<file path="config.mk">
export PLATFORM = ihp-sg13g2
export DESIGN_NAME = execute_and_store_back
export DESIGN_NICKNAME = d
export VERILOG_FILES = /design/src/rtl/execute_and_store_back.sv
export SDC_FILE = /design/constraint.sdc
export NUM_CORES = 1
export LEC_CHECK = 0
export ABC_CLOCK_PERIOD_IN_PS = 5100
export BUFFER_PORTS_ARGS = -buffer_cell sg13g2_buf_2
export CORE_ASPECT_RATIO = 1.75
export CORE_MARGIN = 22
export CORE_UTILIZATION = 46
export DETAILED_ROUTE_END_ITERATION = 8
export GPL_TIMING_DRIVEN = 0
export HOLD_SLACK_MARGIN = 0.03
export PLACE_DENSITY = 0.63
export SLEW_MARGIN = 20
export SYNTH_ARGS = -nofsm -noshare
export SYNTH_HDL_FRONTEND = slang
export SYNTH_SLANG_ARGS = --single-unit
</file>
<file path="constraint.sdc">
create_clock -name clk -period 5.1 [get_ports clk]
set_input_delay 0.255 -clock clk [delete_from_list [all_inputs] [get_ports clk]]
set_output_delay 0.255 -clock clk [all_outputs]
set_load 0.02 [all_outputs]
</file>
<file path="src/rtl/execute_and_store_back.sv">
// -----------------------------------------------------------------------------
// execute_and_store_back
//
// Execute / write-back stage of the 3-stage pipeline. Runs the ALU operation,
// load or store for the decoded instruction from fetch/decode. Drives the
// register-file write port, the data-memory request interface and the
// processor status word (PSW). Supports one-level forwarding of the last
// written result and a sticky HALT (powerdown) state.
//
// Optional feature macro: EXEC_MUL_EN
//   defined   : opcode 4 is a 16x16 multiply (low 16 bits written, Z/N set)
//   undefined : no multiplier; opcode 4 behaves exactly like NOP
//
// Ports:
//   clk                  in   1   system clock, rising edge
//   rst                  in   1   asynchronous active-low reset
//   opcode               in   4   instruction opcode
//   destReg              in   4   destination register index
//   srcVal1              in  16   operand 1 (also store data)
//   srcVal2              in  16   operand 2
//   memAddr              in   8   load/store address
//   used1 / used2        in   1   replace operand 1/2 with the last result
//   destRegStore         out  4   register-file write index
//   destVal              out 16   register-file write data
//   storeNow             out  1   register-file write request
//   storeDone            in   1   register-file write acknowledge
//   memAddrLoadStore     out  8   data-memory address
//   memValueStore        out 16   data-memory write data
//   memValueLoad         in  16   data-memory read data
//   valueReady           in   1   memory completion (read valid / write done)
//   readReq / writeReq   out  1   memory read / write request
//   ProcessorStatusWord  out 16   PSW {12'b0, V, N, Z, C}
//   powerdown            out  1   processor halted
// -----------------------------------------------------------------------------
module execute_and_store_back (
    input  logic        clk,
    input  logic        rst,
    input  logic [3:0]  opcode,
    input  logic [3:0]  destReg,
    input  logic [15:0] srcVal1,
    input  logic [15:0] srcVal2,
    input  logic [7:0]  memAddr,
    input  logic        used1,
    input  logic        used2,
    output logic [3:0]  destRegStore,
    output logic [15:0] destVal,
    output logic        storeNow,
    input  logic        storeDone,
    output logic [7:0]  memAddrLoadStore,
    output logic [15:0] memValueStore,
    input  logic [15:0] memValueLoad,
    input  logic        valueReady,
    output logic        readReq,
    output logic        writeReq,
    output logic [15:0] ProcessorStatusWord,
    output logic        powerdown
);

    localparam logic [3:0] OP_NOP   = 4'd0;
    localparam logic [3:0] OP_HALT  = 4'd1;
    localparam logic [3:0] OP_ADD   = 4'd2;
    localparam logic [3:0] OP_SUB   = 4'd3;
    localparam logic [3:0] OP_MUL   = 4'd4;
    localparam logic [3:0] OP_AND   = 4'd5;
    localparam logic [3:0] OP_OR    = 4'd6;
    localparam logic [3:0] OP_XOR   = 4'd7;
    localparam logic [3:0] OP_SHL   = 4'd8;
    localparam logic [3:0] OP_NOT   = 4'd9;
    localparam logic [3:0] OP_SHR   = 4'd10;
    localparam logic [3:0] OP_ASR   = 4'd11;
    localparam logic [3:0] OP_CMP   = 4'd12;
    localparam logic [3:0] OP_MOV   = 4'd13;
    localparam logic [3:0] OP_LOAD  = 4'd14;
    localparam logic [3:0] OP_STORE = 4'd15;

    typedef enum logic [1:0] {
        EXEC    = 2'd0,
        WAIT_LD = 2'd1,
        WAIT_ST = 2'd2,
        HALT    = 2'd3
    } state_t;

    state_t      state_q, state_d;
    logic [3:0]  dest_reg_store_q, dest_reg_store_d;
    logic [15:0] dest_val_q, dest_val_d;
    logic        store_now_q, store_now_d;
    logic [7:0]  mem_addr_q, mem_addr_d;
    logic [15:0] mem_value_store_q, mem_value_store_d;
    logic        read_req_q, read_req_d;
    logic        write_req_q, write_req_d;
    logic [15:0] psw_q, psw_d;
    logic        powerdown_q, powerdown_d;
    logic [15:0] last_result_q, last_result_d;
    // Load destination is held separately: a previous ALU write may still be
    // pending on destRegStore while the load is outstanding.
    logic [3:0]  ld_dest_q, ld_dest_d;

    // ---------------------------------------------------------------------
    // Operand selection and ALU
    // ---------------------------------------------------------------------
    logic [15:0] op1, op2;
    logic [16:0] sum17;
    logic [15:0] diff;
    logic [15:0] alu_res;
    logic        alu_c, alu_v;
    logic        alu_wb;     // result goes to the register file
    logic        alu_flags;  // result updates the PSW

    assign op1   = used1 ? last_result_q : srcVal1;
    assign op2   = used2 ? last_result_q : srcVal2;
    assign sum17 = {1'b0, op1} + {1'b0, op2};
    assign diff  = op1 - op2;

    // NOTE: every signal written in an always_comb gets a default first, so
    // no path through the case statements can leave it unassigned and infer
    // a latch.
    always_comb begin
        alu_res   = '0;
        alu_c     = 1'b0;
        alu_v     = 1'b0;
        alu_wb    = 1'b0;
        alu_flags = 1'b0;
        case (opcode)
            OP_ADD: begin
                alu_res   = sum17[15:0];
                alu_c     = sum17[16];
                // Overflow: operands share a sign that the result does not.
                alu_v     = (op1[15] == op2[15]) && (alu_res[15] != op1[15]);
                alu_wb    = 1'b1;
                alu_flags = 1'b1;
            end
            OP_SUB: begin
                alu_res   = diff;
                alu_c     = (op1 < op2);
                // Overflow: operands differ in sign and result flips op1's.
                alu_v     = (op1[15] != op2[15]) && (alu_res[15] != op1[15]);
                alu_wb    = 1'b1;
                alu_flags = 1'b1;
            end
            OP_MUL: begin
`ifdef EXEC_MUL_EN
                alu_res   = op1 * op2;
                alu_wb    = 1'b1;
                alu_flags = 1'b1;
`endif
            end
            OP_AND: begin alu_res = op1 & op2;  alu_wb = 1'b1; alu_flags = 1'b1; end
            OP_OR:  begin alu_res = op1 | op2;  alu_wb = 1'b1; alu_flags = 1'b1; end
            OP_XOR: begin alu_res = op1 ^ op2;  alu_wb = 1'b1; alu_flags = 1'b1; end
            OP_SHL: begin alu_res = op1 << op2[3:0]; alu_wb = 1'b1; alu_flags = 1'b1; end
            OP_NOT: begin alu_res = ~op1;       alu_wb = 1'b1; alu_flags = 1'b1; end
            OP_SHR: begin alu_res = op1 >> op2[3:0]; alu_wb = 1'b1; alu_flags = 1'b1; end
            OP_ASR: begin
                alu_res   = $unsigned($signed(op1) >>> op2[3:0]);
                alu_wb    = 1'b1;
                alu_flags = 1'b1;
            end
            OP_CMP: begin
                // Compare only: flags from op1-op2, carry/overflow stay clear.
                alu_res   = diff;
                alu_flags = 1'b1;
            end
            OP_MOV: begin alu_res = op1; alu_wb = 1'b1; end
            default: ;  // NOP, HALT, LOAD, STORE handled by the FSM
        endcase
    end

    // ---------------------------------------------------------------------
    // Next-state / output logic
    // ---------------------------------------------------------------------
    always_comb begin
        state_d           = state_q;
        dest_reg_store_d  = dest_reg_store_q;
        dest_val_d        = dest_val_q;
        // A pending write drops once the register file acknowledges it; a
        // new write on the same edge takes priority below.
        store_now_d       = store_now_q & ~storeDone;
        mem_addr_d        = mem_addr_q;
        mem_value_store_d = mem_value_store_q;
        read_req_d        = read_req_q;
        write_req_d       = write_req_q;
        psw_d             = psw_q;
        powerdown_d       = powerdown_q;
        last_result_d     = last_result_q;
        ld_dest_d         = ld_dest_q;

        case (state_q)
            EXEC: begin
                if (alu_wb) begin
                    dest_reg_store_d = destReg;
                    dest_val_d       = alu_res;
                    store_now_d      = 1'b1;
                    last_result_d    = alu_res;
                end
                if (alu_flags) begin
                    psw_d = {12'b0, alu_v, alu_res[15], (alu_res == 16'd0), alu_c};
                end
                case (opcode)
                    OP_HALT: begin
                        powerdown_d = 1'b1;
                        state_d     = HALT;
                    end
                    OP_LOAD: begin
                        mem_addr_d = memAddr;
                        read_req_d = 1'b1;
                        ld_dest_d  = destReg;
                        state_d    = WAIT_LD;
                    end
                    OP_STORE: begin
                        mem_addr_d        = memAddr;
                        mem_value_store_d = op1;
                        write_req_d       = 1'b1;
                        state_d           = WAIT_ST;
                    end
                    default: ;
                endcase
            end
            WAIT_LD: begin
                if (valueReady) begin
                    read_req_d       = 1'b0;
                    dest_val_d       = memValueLoad;
                    dest_reg_store_d = ld_dest_q;
                    store_now_d      = 1'b1;
                    last_result_d    = memValueLoad;
                    state_d          = EXEC;
                end
            end
            WAIT_ST: begin
                if (valueReady) begin
                    write_req_d = 1'b0;
                    state_d     = EXEC;
                end
            end
            HALT: ;  // sticky until reset; only the pending write can retire
            default: state_d = EXEC;
        endcase
    end

    // NOTE: state is updated only with non-blocking assignments so every
    // flop samples the values from before the edge, independent of order.
    always_ff @(posedge clk or negedge rst) begin
        if (!rst) begin
            state_q           <= EXEC;
            dest_reg_store_q  <= '0;
            dest_val_q        <= '0;
            store_now_q       <= 1'b0;
            mem_addr_q        <= '0;
            mem_value_store_q <= '0;
            read_req_q        <= 1'b0;
            write_req_q       <= 1'b0;
            psw_q             <= '0;
            powerdown_q       <= 1'b0;
            last_result_q     <= '0;
            ld_dest_q         <= '0;
        end else begin
            state_q           <= state_d;
            dest_reg_store_q  <= dest_reg_store_d;
            dest_val_q        <= dest_val_d;
            store_now_q       <= store_now_d;
            mem_addr_q        <= mem_addr_d;
            mem_value_store_q <= mem_value_store_d;
            read_req_q        <= read_req_d;
            write_req_q       <= write_req_d;
            psw_q             <= psw_d;
            powerdown_q       <= powerdown_d;
            last_result_q     <= last_result_d;
            ld_dest_q         <= ld_dest_d;
        end
    end

    assign destRegStore        = dest_reg_store_q;
    assign destVal             = dest_val_q;
    assign storeNow            = store_now_q;
    assign memAddrLoadStore    = mem_addr_q;
    assign memValueStore       = mem_value_store_q;
    assign readReq             = read_req_q;
    assign writeReq            = write_req_q;
    assign ProcessorStatusWord = psw_q;
    assign powerdown           = powerdown_q;

endmodule

</file>
==> results of run 1 <==
-- final cells by class --
class | count | area (um2) | share of cell area, %
Multi-Input combinational cell | 855 | 9264 | 57.70
Timing Repair Buffer | 206 | 1709 | 10.64
Tie cell | 12 | 87.09 | 0.5424
Sequential cell | 58 | 2841 | 17.69
Buffer | 127 | 1196 | 7.446
Clock inverter | 6 | 32.66 | 0.2034
Inverter | 28 | 163.3 | 1.017
Clock buffer | 25 | 763.9 | 4.757
-- worst min-delay path by stage --
stage	endpoint	slack (ns)	cells past startpoint
6_report	storeNow	0.12	2
5_1_grt	storeNow	0.1	2
4_1_cts	storeNow	0.10	2
3_5_place_dp	powerdown	0.28	1
3_3_place_gp	powerdown	0.27	1
2_1_floorplan	ld_dest_q[0]	0.30	1
-- flip-flops by register name (all words and copies together) (netlist names) --
name                 cells
memAddrLoadStore         8
readReq                  1
destRegStore             4
ProcessorStatusWord      4
memValueStore           16
ld_dest_q                4
last_result_q           16
powerdown                1
state_q                  2
writeReq                 1
storeNow                 1
-- Yosys cell counts, types with 2 or more instances --
cell type / number
nand2_1: 119
and4_1: 3
nor4_1: 7
or2_1: 12
or4_1: 3
nand3_1: 52
mux4_1: 10
xnor2_1: 8
mux2_2: 2
nor2_1: 94
a21oi_1: 86
inv_1: 24
nor3_2: 3
nand4_1: 18
buf_2: 28
dfrbpq_1: 58
buf_4: 3
xor2_1: 10
and3_1: 6
or3_1: 2
and2_1: 31
nor3_1: 18
nand3b_1: 4
a221oi_1: 35
nand2b_1: 23
nor2b_1: 27
a22oi_1: 26
inv_2: 3
a21o_1: 26
buf_8: 3
buf_1: 89
a21oi_2: 5
buf_16: 4
o21ai_1: 116
mux2_1: 106
-- cell families (layout without fill, tap and decap cells) --
| family | Yosys count | after routing |
|---|---|---|
| AO/OA/AOI/OAI | 295 | 295 |
| XOR/XNOR | 18 | 18 |
| buffers and inverters | 155 | 392 |
| flip-flops | 58 | 58 |
| multiplexers | 118 | 118 |
| other | 1 | 12 |
| AND/OR/NAND/NOR | 424 | 424 |
-- through the flow --
step / power [mW] / util, % / instance area (um2) / cells / hold slack, ns
2_1_floorplan: 2.281 / - / 13550 / 1080 / 0.2981
3_3_place_gp: 2.850 / 50.78 / 14620 / 1198 / 0.2726
4_1_cts: 3.609 / 55.76 / 16060 / 1317 / 0.1046
5_1_grt: 3.834 / 55.76 / 16060 / 1317 / 0.09876
6_report: 3.639 / 55.76 / 16060 / 1317 / 0.1165
3_5_place_dp: 2.942 / 53.00 / 15260 / 1286 / 0.2772
-- worst max-delay path: cells and delay by family --
family	cells	cell delay, ns
AND/OR/NAND/NOR	7	1.26
buffers and inverters	10	1.52
AO/OA/AOI/OAI	5	0.79
-- power breakdown --
part | internal [mW] | switching, mW
clock network | 0.473 | 0.187
logic | 0.803 | 1.18
registers | 0.906 | 0.0907
total | 2.18 | 1.46
-- layer usage --
metal | share of wire [%] | up-vias | global-route usage (%) | wire, um
Metal4 | 18 | 33 | 4.237 | 8899
Metal1 | - | 4314 | - | -
Metal2 | 44 | 4406 | 36.23 | 21200
Metal5 | 0.26 | - | 0 | 126
Metal3 | 38 | 771 | 17.30 | 18180
==> reports/metrics.csv, run 1 <==
metric,value,unit
status,"complete, no violations",
avgViaCountPerCell,7.232,
vias,9524,
report.final.slew_viol_count,0,
min-delay-start,storeDone,
fin_crit,3.687,ns
hold_viol,0,
holdCritPathClass,in2reg,
arrival,3.85,ns
drt-pass1-iter-count,7,
synth_xor_area_share,1.940,%
setup_ws,1.413,ns
drt_iter0_drc,1010,
post-place-ws,1.193,ns
core,0.02880,mm2
cts_tree,built,
crit_slowest_cell,nand4_1,
fin_worst_skew,0.004652,ns
synth_comb_area_leader,simple AND/OR/NAND/NOR gates,
cts_buffers,25,
numClockSinks,58,
ioPinCount,134,
synth_top_area_cell,dfrbpq_1,
slowest_delay,0.31,ns
synth_area_leaders,"dfrbpq_1 (21%), mux2_1 (14%), o21ai_1 (7.8%)",
mostFrequentLayoutCell,buf_1,
nets,1383,
synth_top_area_share,21.09,%
avgSynthCellArea,12.60,um2
synthMuxAreaShare,17.40,%
worst_ep_required_time,5.26,ns
cp_cell_sequence,buf_8 > buf_16 > buf_1 > buf_8 > buf_1 > buf_2 > buf_1 > and2_1 > a21o_1 > buf_1 > buf_1 > nand4_1 > buf_1 > nand4_1 > a221oi_1 > o21ai_1 > or2_1 > a221oi_1 > and3_1 > nand4_1 > nor4_2 > a21o_1,
cp-start-kind,input port,
ys.flop_type,dfrbpq_1,
reg2reg_setup_slack,1.58,ns
path_clk_slew,0.02,ns
fanout_violations,0,
n_tap_cell,0,
clock_path_buffers,3,
synth-compound-area-share,22.57,%
synthSimpleGateAreaFrac,26.86,%
r2r_end,ProcessorStatusWord[1],
ir_drop,3660,uV
crit_path_end_kind,flop,
drc,0,
die-height,270.4,um
place_congestion,0.6515,
wl_per_cell,36.76,um
tightest_slew,0.5307,ns
grt_pass1_vias,8806,
grt_usage,13.69,%
period_share,72.30,%
yosys_warnings,1,
grt_overflow,0,
port_buffers,118,
area_delta_synth_final,19.19,%
cts_root_buf,buf_8,
crit_type,in2reg,
htreeDepth,4,
tns,0,ns
synthCells,1069,
fp.dieW,173.4,um
antenna_left,0,
grt_pass1_wl,69270,um
cts_hold_buf,0,
rsz0062_at_grt,false,
cp-endpoint,ProcessorStatusWord[1],
clk_latency,0.28,ns
post-cts-setup-buffers,0,
diodes,0,
synth_area,0.01347,mm2
startpoint,used1,
die_area,0.04688,mm2
crit_top_cell,buf_1,
cts_resized,0,
slew_headroom,78.84,%
setup_violations,0,
layout_common_cells,"buf_1 (177), buf_2 (146), nand2_1 (119)",
power_leakage,871.1,nW
ys_seq_area_share,21.09,%
antenna_found_initial,0,
wirelength,48410,um
power.density,226.6,mW/mm2
hpwlAfterDp,40830,um
fillCellCount,1754,
synthDistinctLibCells,40,
max_freq,0.2712,GHz
synth_seq_cells,58,
num_rows,59,
r2r_start,last_result_q[0],
r2r_cells,17,
drive_gt1_share,15.03,%
initial_core_util,46.78,%
drv_cap,0,
crit_fanout,8,
grt_max_degree,9,
Power figures use the tool's default switching activity.
==> inputs of run 2 (changes only) <==
--- a/config.mk
+++ b/config.mk
@@ -5,7 +5,8 @@
 export SDC_FILE = /design/constraint.sdc
 export NUM_CORES = 1
 export LEC_CHECK = 0
-export ABC_CLOCK_PERIOD_IN_PS = 5100
+export ABC_AREA = 1
+export ABC_CLOCK_PERIOD_IN_PS = 3800
 export BUFFER_PORTS_ARGS = -buffer_cell sg13g2_buf_2
 export CORE_ASPECT_RATIO = 1.75
 export CORE_MARGIN = 22
@@ -13,7 +14,7 @@
 export DETAILED_ROUTE_END_ITERATION = 8
 export GPL_TIMING_DRIVEN = 0
 export HOLD_SLACK_MARGIN = 0.03
-export PLACE_DENSITY = 0.63
+export PLACE_DENSITY = 0.64
 export SLEW_MARGIN = 20
 export SYNTH_ARGS = -nofsm -noshare
 export SYNTH_HDL_FRONTEND = slang
==> constraint.sdc (replaced) <==
create_clock -name clk -period 3.8 [get_ports clk]
set_input_delay 0.19 -clock clk [delete_from_list [all_inputs] [get_ports clk]]
set_output_delay 0.19 -clock clk [all_outputs]
set_load 0.02 [all_outputs]
==> reports/metrics.csv, run 2 <==
metric,value,unit
nets,1342,
failed_checks,fanout limit,
holdCritPathClass,in2reg,
cts_resized,0,
max_freq,0.2947,GHz
n_tap_cell,0,
slowest_delay,0.26,ns
hpwlAfterDp,32940,um
setup_violations,0,
cts_root_buf,buf_8,
dpl_cell_area,0.01302,mm2
cts_buffers,17,
synth_top_area_cell,dfrbpq_1,
ys_top_cells_by_count,"nand2_1 (207), nor2_1 (147), inv_1 (132)",
port_buffers,116,
tns,0,ns
initial_core_util,46.52,%
yosysMostFrequentCell,nand2_1,
drc,0,
power.density,295.1,mW/mm2
use_metal4,2.601,%
whs,0.08981,ns
path_clk_slew,0.03,ns
fin_crit,3.393,ns
wirelength,37650,um
crit_path_end_kind,flop,
htreeDepth,4,
cpLargestDelayFamily,simple AND/OR/NAND/NOR gates,
cp-start-kind,flop,
clock_path_buffers,2,
drv_cap,0,
fanout_violations,1,
num_rows,55,
grt_overflow,0,
crit_slowest_cell,dfrbpq_1,
post-cts-setup-buffers,0,
avgViaCountPerCell,6.272,
mostFrequentLayoutCell,nand2_1,
slew_headroom,83.78,%
stdcell_count,1276,
numClockSinks,58,
fillCellCount,1583,
drive_gt1_share,18.26,%
crit_fanout,8,
ioPinCount,134,
power_leakage,734.6,nW
cts_tree,built,
fp.dieW,163.6,um
antenna_found_initial,0,
arrival,3.57,ns
ys_seq_area_share,24.68,%
synth_area_leaders,"dfrbpq_1 (25%), nand2_1 (13%), nor2_1 (9.3%)",
grt_max_degree,17,
use_metal3,15.99,%
hold_viol,0,
die_area,0.04144,mm2
ys.flop_type,dfrbpq_1,
avgSynthCellArea,10.72,um2
synth_seq_cells,58,
die-height,253.3,um
core,0.02475,mm2
place_congestion,0.5537,
grt_pass1_vias,7558,
period_share,89.30,%
synth_area,0.01151,mm2
synthCells,1074,
crit_top_cell,o21ai_1,
drt-pass1-iter-count,5,
grt_pass1_wl,54860,um
stdcell_area,0.01381,mm2
cp_num_buf_inv,8,
final_util,55.82,%
wl_per_cell,29.51,um
yosys_warnings,1,
synth_top_area_share,24.68,%
clk_latency,0.29,ns
rsz0062_at_grt,false,
report.final.slew_viol_count,0,
worst_ep_required_time,3.97,ns
drt_iter0_drc,673,
tightest_slew,0.4068,ns
top_usage_layer,Metal2,
area_delta_synth_final,19.98,%
diodes,0,
status,"finished, violations left",
synthDistinctLibCells,32,
fin_worst_skew,0.007046,ns
crit_type,reg2reg,
ir_drop,6000,uV
vias,8003,
layout_common_cells,"nand2_1 (207), nor2_1 (147), inv_1 (138)",
grtUsagemetal2,32.35,%
antenna_left,0,
dp.cells,1252,
grt_usage,12.23,%
## run 2: cell count changes after synthesis, moves of 17 or more
cell	delta
nor2_1	+53
inv_1	+108
mux2_1	-97
nor2b_1	-18
buf_1	-51
nand2_2	+44
a221oi_1	-17
a21oi_1	-22
buf_2	-17
nand2_1	+88
nand3_1	+25
## run 2: layout make-up
cell class	instances	area, um2	area share [%]
Buffer	59	606.0	4.387
Clock buffer	17	749.3	5.424
Clock inverter	6	32.66	0.2364
Inverter	144	827.4	5.989
Multi-Input combinational cell	812	7232	52.35
Sequential cell	58	2841	20.57
Tie cell	12	87.09	0.6304
Timing Repair Buffer	168	1439	10.42
## run 2: logic make-up (layout without fill, tap and decap cells)
| kind of cell | count (synthesis) | in the layout | share of synthesized area [%] |
|---|---|---|---|
| AO/OA/AOI/OAI | 241 | 241 | 21.27 |
| XOR/XNOR | 3 | 3 | 0.3782 |
| buffers and inverters | 203 | 394 | 12.45 |
| flip-flops | 58 | 58 | 24.68 |
| multiplexers | 9 | 9 | 1.418 |
| other | 1 | 12 | 0.06304 |
| AND/OR/NAND/NOR | 559 | 559 | 39.74 |
## run 2: worst reg2reg max path, delay by kind of cell, from the launching register on
family	cells	stage delay (ns)
AOI/OAI and AO/OA	6	0.75
DFF	1	0.26
and+or+nand+nor	14	1.25
buffers and inverters	8	0.99
## run 2: worst paths after layout
check	startpoint	end	slack, ns	depth (start not counted)
min reg2reg	memValueStore[10]	memValueStore[10]	0.29	2
max reg2reg	last_result_q[0]	ProcessorStatusWord[1]	0.41	28
min in group asynchronous	rst	memAddrLoadStore[5]	0.37	3
max	last_result_q[0]	ProcessorStatusWord[1]	0.41	28
min	destReg[1]	ld_dest_q[1]	0.09	3
max in group asynchronous	rst	memValueStore[13]	2.89	5
## run 2: per-layer routing
layer   up-vias  share of wire (%)  wire length, um
Metal4        8                 13             4997
Metal1     3941                  -                -
Metal3      436                 38            14280
Metal2     3618                 49            18330
Metal5        -               0.14               52
## run 2: what timing repair did
item,CTS,global route
setup endpoints to repair,0,0
hold endpoints to repair,1,0
hold buffers,1,0
## run 2: power by group
| group | internal, mW | switching [mW] |
|---|---|---|
| clock | 0.633 | 0.238 |
| sequential | 1.22 | 0.0935 |
| combinational | 0.634 | 1.26 |
## run 2: stage by stage
stage          total power, mW  setup slack [ns]
6_report                 4.077            0.4066
5_1_grt                  4.337           0.06038
4_1_cts                  4.080            0.4319
3_5_place_dp             3.194            0.4561
3_3_place_gp             3.107            0.9728
2_1_floorplan            2.524             1.699
==> inputs of run 3 (changes only) <==
--- a/config.mk
+++ b/config.mk
@@ -8,13 +8,15 @@
 export ABC_AREA = 1
 export ABC_CLOCK_PERIOD_IN_PS = 3800
 export BUFFER_PORTS_ARGS = -buffer_cell sg13g2_buf_2
+export CELL_PAD_IN_SITES_DETAIL_PLACEMENT = 1
+export CELL_PAD_IN_SITES_GLOBAL_PLACEMENT = 2
 export CORE_ASPECT_RATIO = 1.75
 export CORE_MARGIN = 22
-export CORE_UTILIZATION = 46
+export CORE_UTILIZATION = 33
 export DETAILED_ROUTE_END_ITERATION = 8
 export GPL_TIMING_DRIVEN = 0
 export HOLD_SLACK_MARGIN = 0.03
-export PLACE_DENSITY = 0.64
+export PLACE_DENSITY = 0.79
 export SLEW_MARGIN = 20
 export SYNTH_ARGS = -nofsm -noshare
 export SYNTH_HDL_FRONTEND = slang
==> reports/metrics.csv, run 3 (synthesis results as in run 2) <==
metric,value,unit
drv_cap,0,
crit_path_end_kind,flop,
n_tap_cell,0,
crit_slowest_cell,dfrbpq_1,
final_util,39.91,%
place_congestion,0.5436,
fin_crit,3.454,ns
clk_latency,0.28,ns
power.density,301.8,mW/mm2
max_freq,0.2895,GHz
ioPinCount,134,
report.final.slew_viol_count,0,
hpwlAfterDp,38280,um
tns,0,ns
cts_buffers,25,
hold_viol,0,
cp-start-kind,flop,
worst_ep_required_time,3.96,ns
htreeDepth,4,
layout_common_cells,"nand2_1 (207), nor2_1 (147), inv_1 (138)",
slew_headroom,81.24,%
cpLargestDelayFamily,simple AND/OR/NAND/NOR gates,
drive_gt1_share,18.85,%
multi_input_area,0.007232,mm2
wirelength,43700,um
antenna_left,0,
setup_violations,0,
path_clk_slew,0.02,ns
clock_path_buffers,3,
grt_pass1_vias,7952,
num_rows,65,
port_buffers,116,
cp_num_buf_inv,8,
power_leakage,1239,nW
slowest_delay,0.25,ns
top_usage_layer,Metal2,
fillCellCount,2771,
crit_type,reg2reg,
use_metal4,0.9266,%
area_delta_synth_final,20.17,%
tightest_slew,0.4704,ns
nets,1350,
crit_fanout,8,
drt-pass1-iter-count,5,
numClockSinks,58,
initial_core_util,33.21,%
grt_pass1_wl,62470,um
grt_usage,10.78,%
vias,8142,
fp.dieW,185.2,um
post-cts-setup-buffers,0,
seq_area,0.002841,mm2
arrival,3.62,ns
die-height,291.1,um
fin_worst_skew,0.003693,ns
holdCritPathClass,in2reg,
use_metal3,13.49,%
period_share,90.91,%
drc,0,
rsz0062_at_grt,false,
fanout_violations,0,
antenna_found_initial,0,
grtUsagemetal2,30.69,%
grt_max_degree,9,
ir_drop,5009,uV
grt_overflow,0,
setup_ws,0.3456,ns
crit_top_cell,o21ai_1,
wl_per_cell,34.00,um
die_area,0.05391,mm2
cts_tree,built,
drt_iter0_drc,571,
post-place-ws,0.2274,ns
core,0.03467,mm2
avgViaCountPerCell,6.336,
status,"complete, no violations",
reg2reg_setup_slack,0.35,ns
cts_root_buf,buf_8,
mostFrequentLayoutCell,nand2_1,
[run 3: metal layers]
layer,up-vias,wire length (um)
Metal1,3956,-
Metal2,3873,24110
Metal3,313,16010
Metal4,0,3579
Metal5,-,0
[run 3: worst reg2reg max path: cells and delay by family, from the launching register on]
kind | cells | stage delay, ns
flops | 1 | 0.25
buf+inv | 8 | 0.98
compound gates | 6 | 0.76
simple gates | 14 | 1.35
[run 3: worst paths after layout]
kind	end	from	depth (start not counted)
max	ProcessorStatusWord[1]	last_result_q[0]	28
min	ld_dest_q[2]	destReg[2]	3
max reg2reg	ProcessorStatusWord[1]	last_result_q[0]	28
min reg2reg	memValueStore[3]	memValueStore[3]	2
max in group asynchronous	last_result_q[15]	rst	5
min in group asynchronous	ld_dest_q[2]	rst	3
[run 3: cell type report]
type | instances | area share (%)
Antenna cell | 1 | 0.03934
Clock inverter | 6 | 0.2360
Tie cell | 12 | 0.6294
Buffer | 59 | 4.380
Clock buffer | 25 | 5.521
Inverter | 144 | 5.980
Multi-Input combinational cell | 812 | 52.27
Timing Repair Buffer | 168 | 10.41
Sequential cell | 58 | 20.54
[run 3: through the flow]
step                total power [mW]  hold WS, ns  instances  area [um2]
CTS                            4.186      0.08536       1284       13830
floorplan                      2.524       0.2638       1085       11590
detailed placement             3.282       0.2773       1252       13020
global route                   4.450      0.08862       1284       13830
finish                         4.175      0.09908       1285       13840
global placement               3.179       0.2759       1201       12650
[run 3: timing repair]
action	4_1_cts	5_1_grt
endpoints found under the hold margin	1	0
gates resized for setup	0	1
hold buffers	1	0
endpoints found under the setup margin	0	1
[run 3: power breakdown]
group	switching, mW	total [mW]	internal, mW
Sequential	0.0975	1.31	1.22
Combinational	1.33	1.97	0.635
Clock	0.258	0.895	0.635
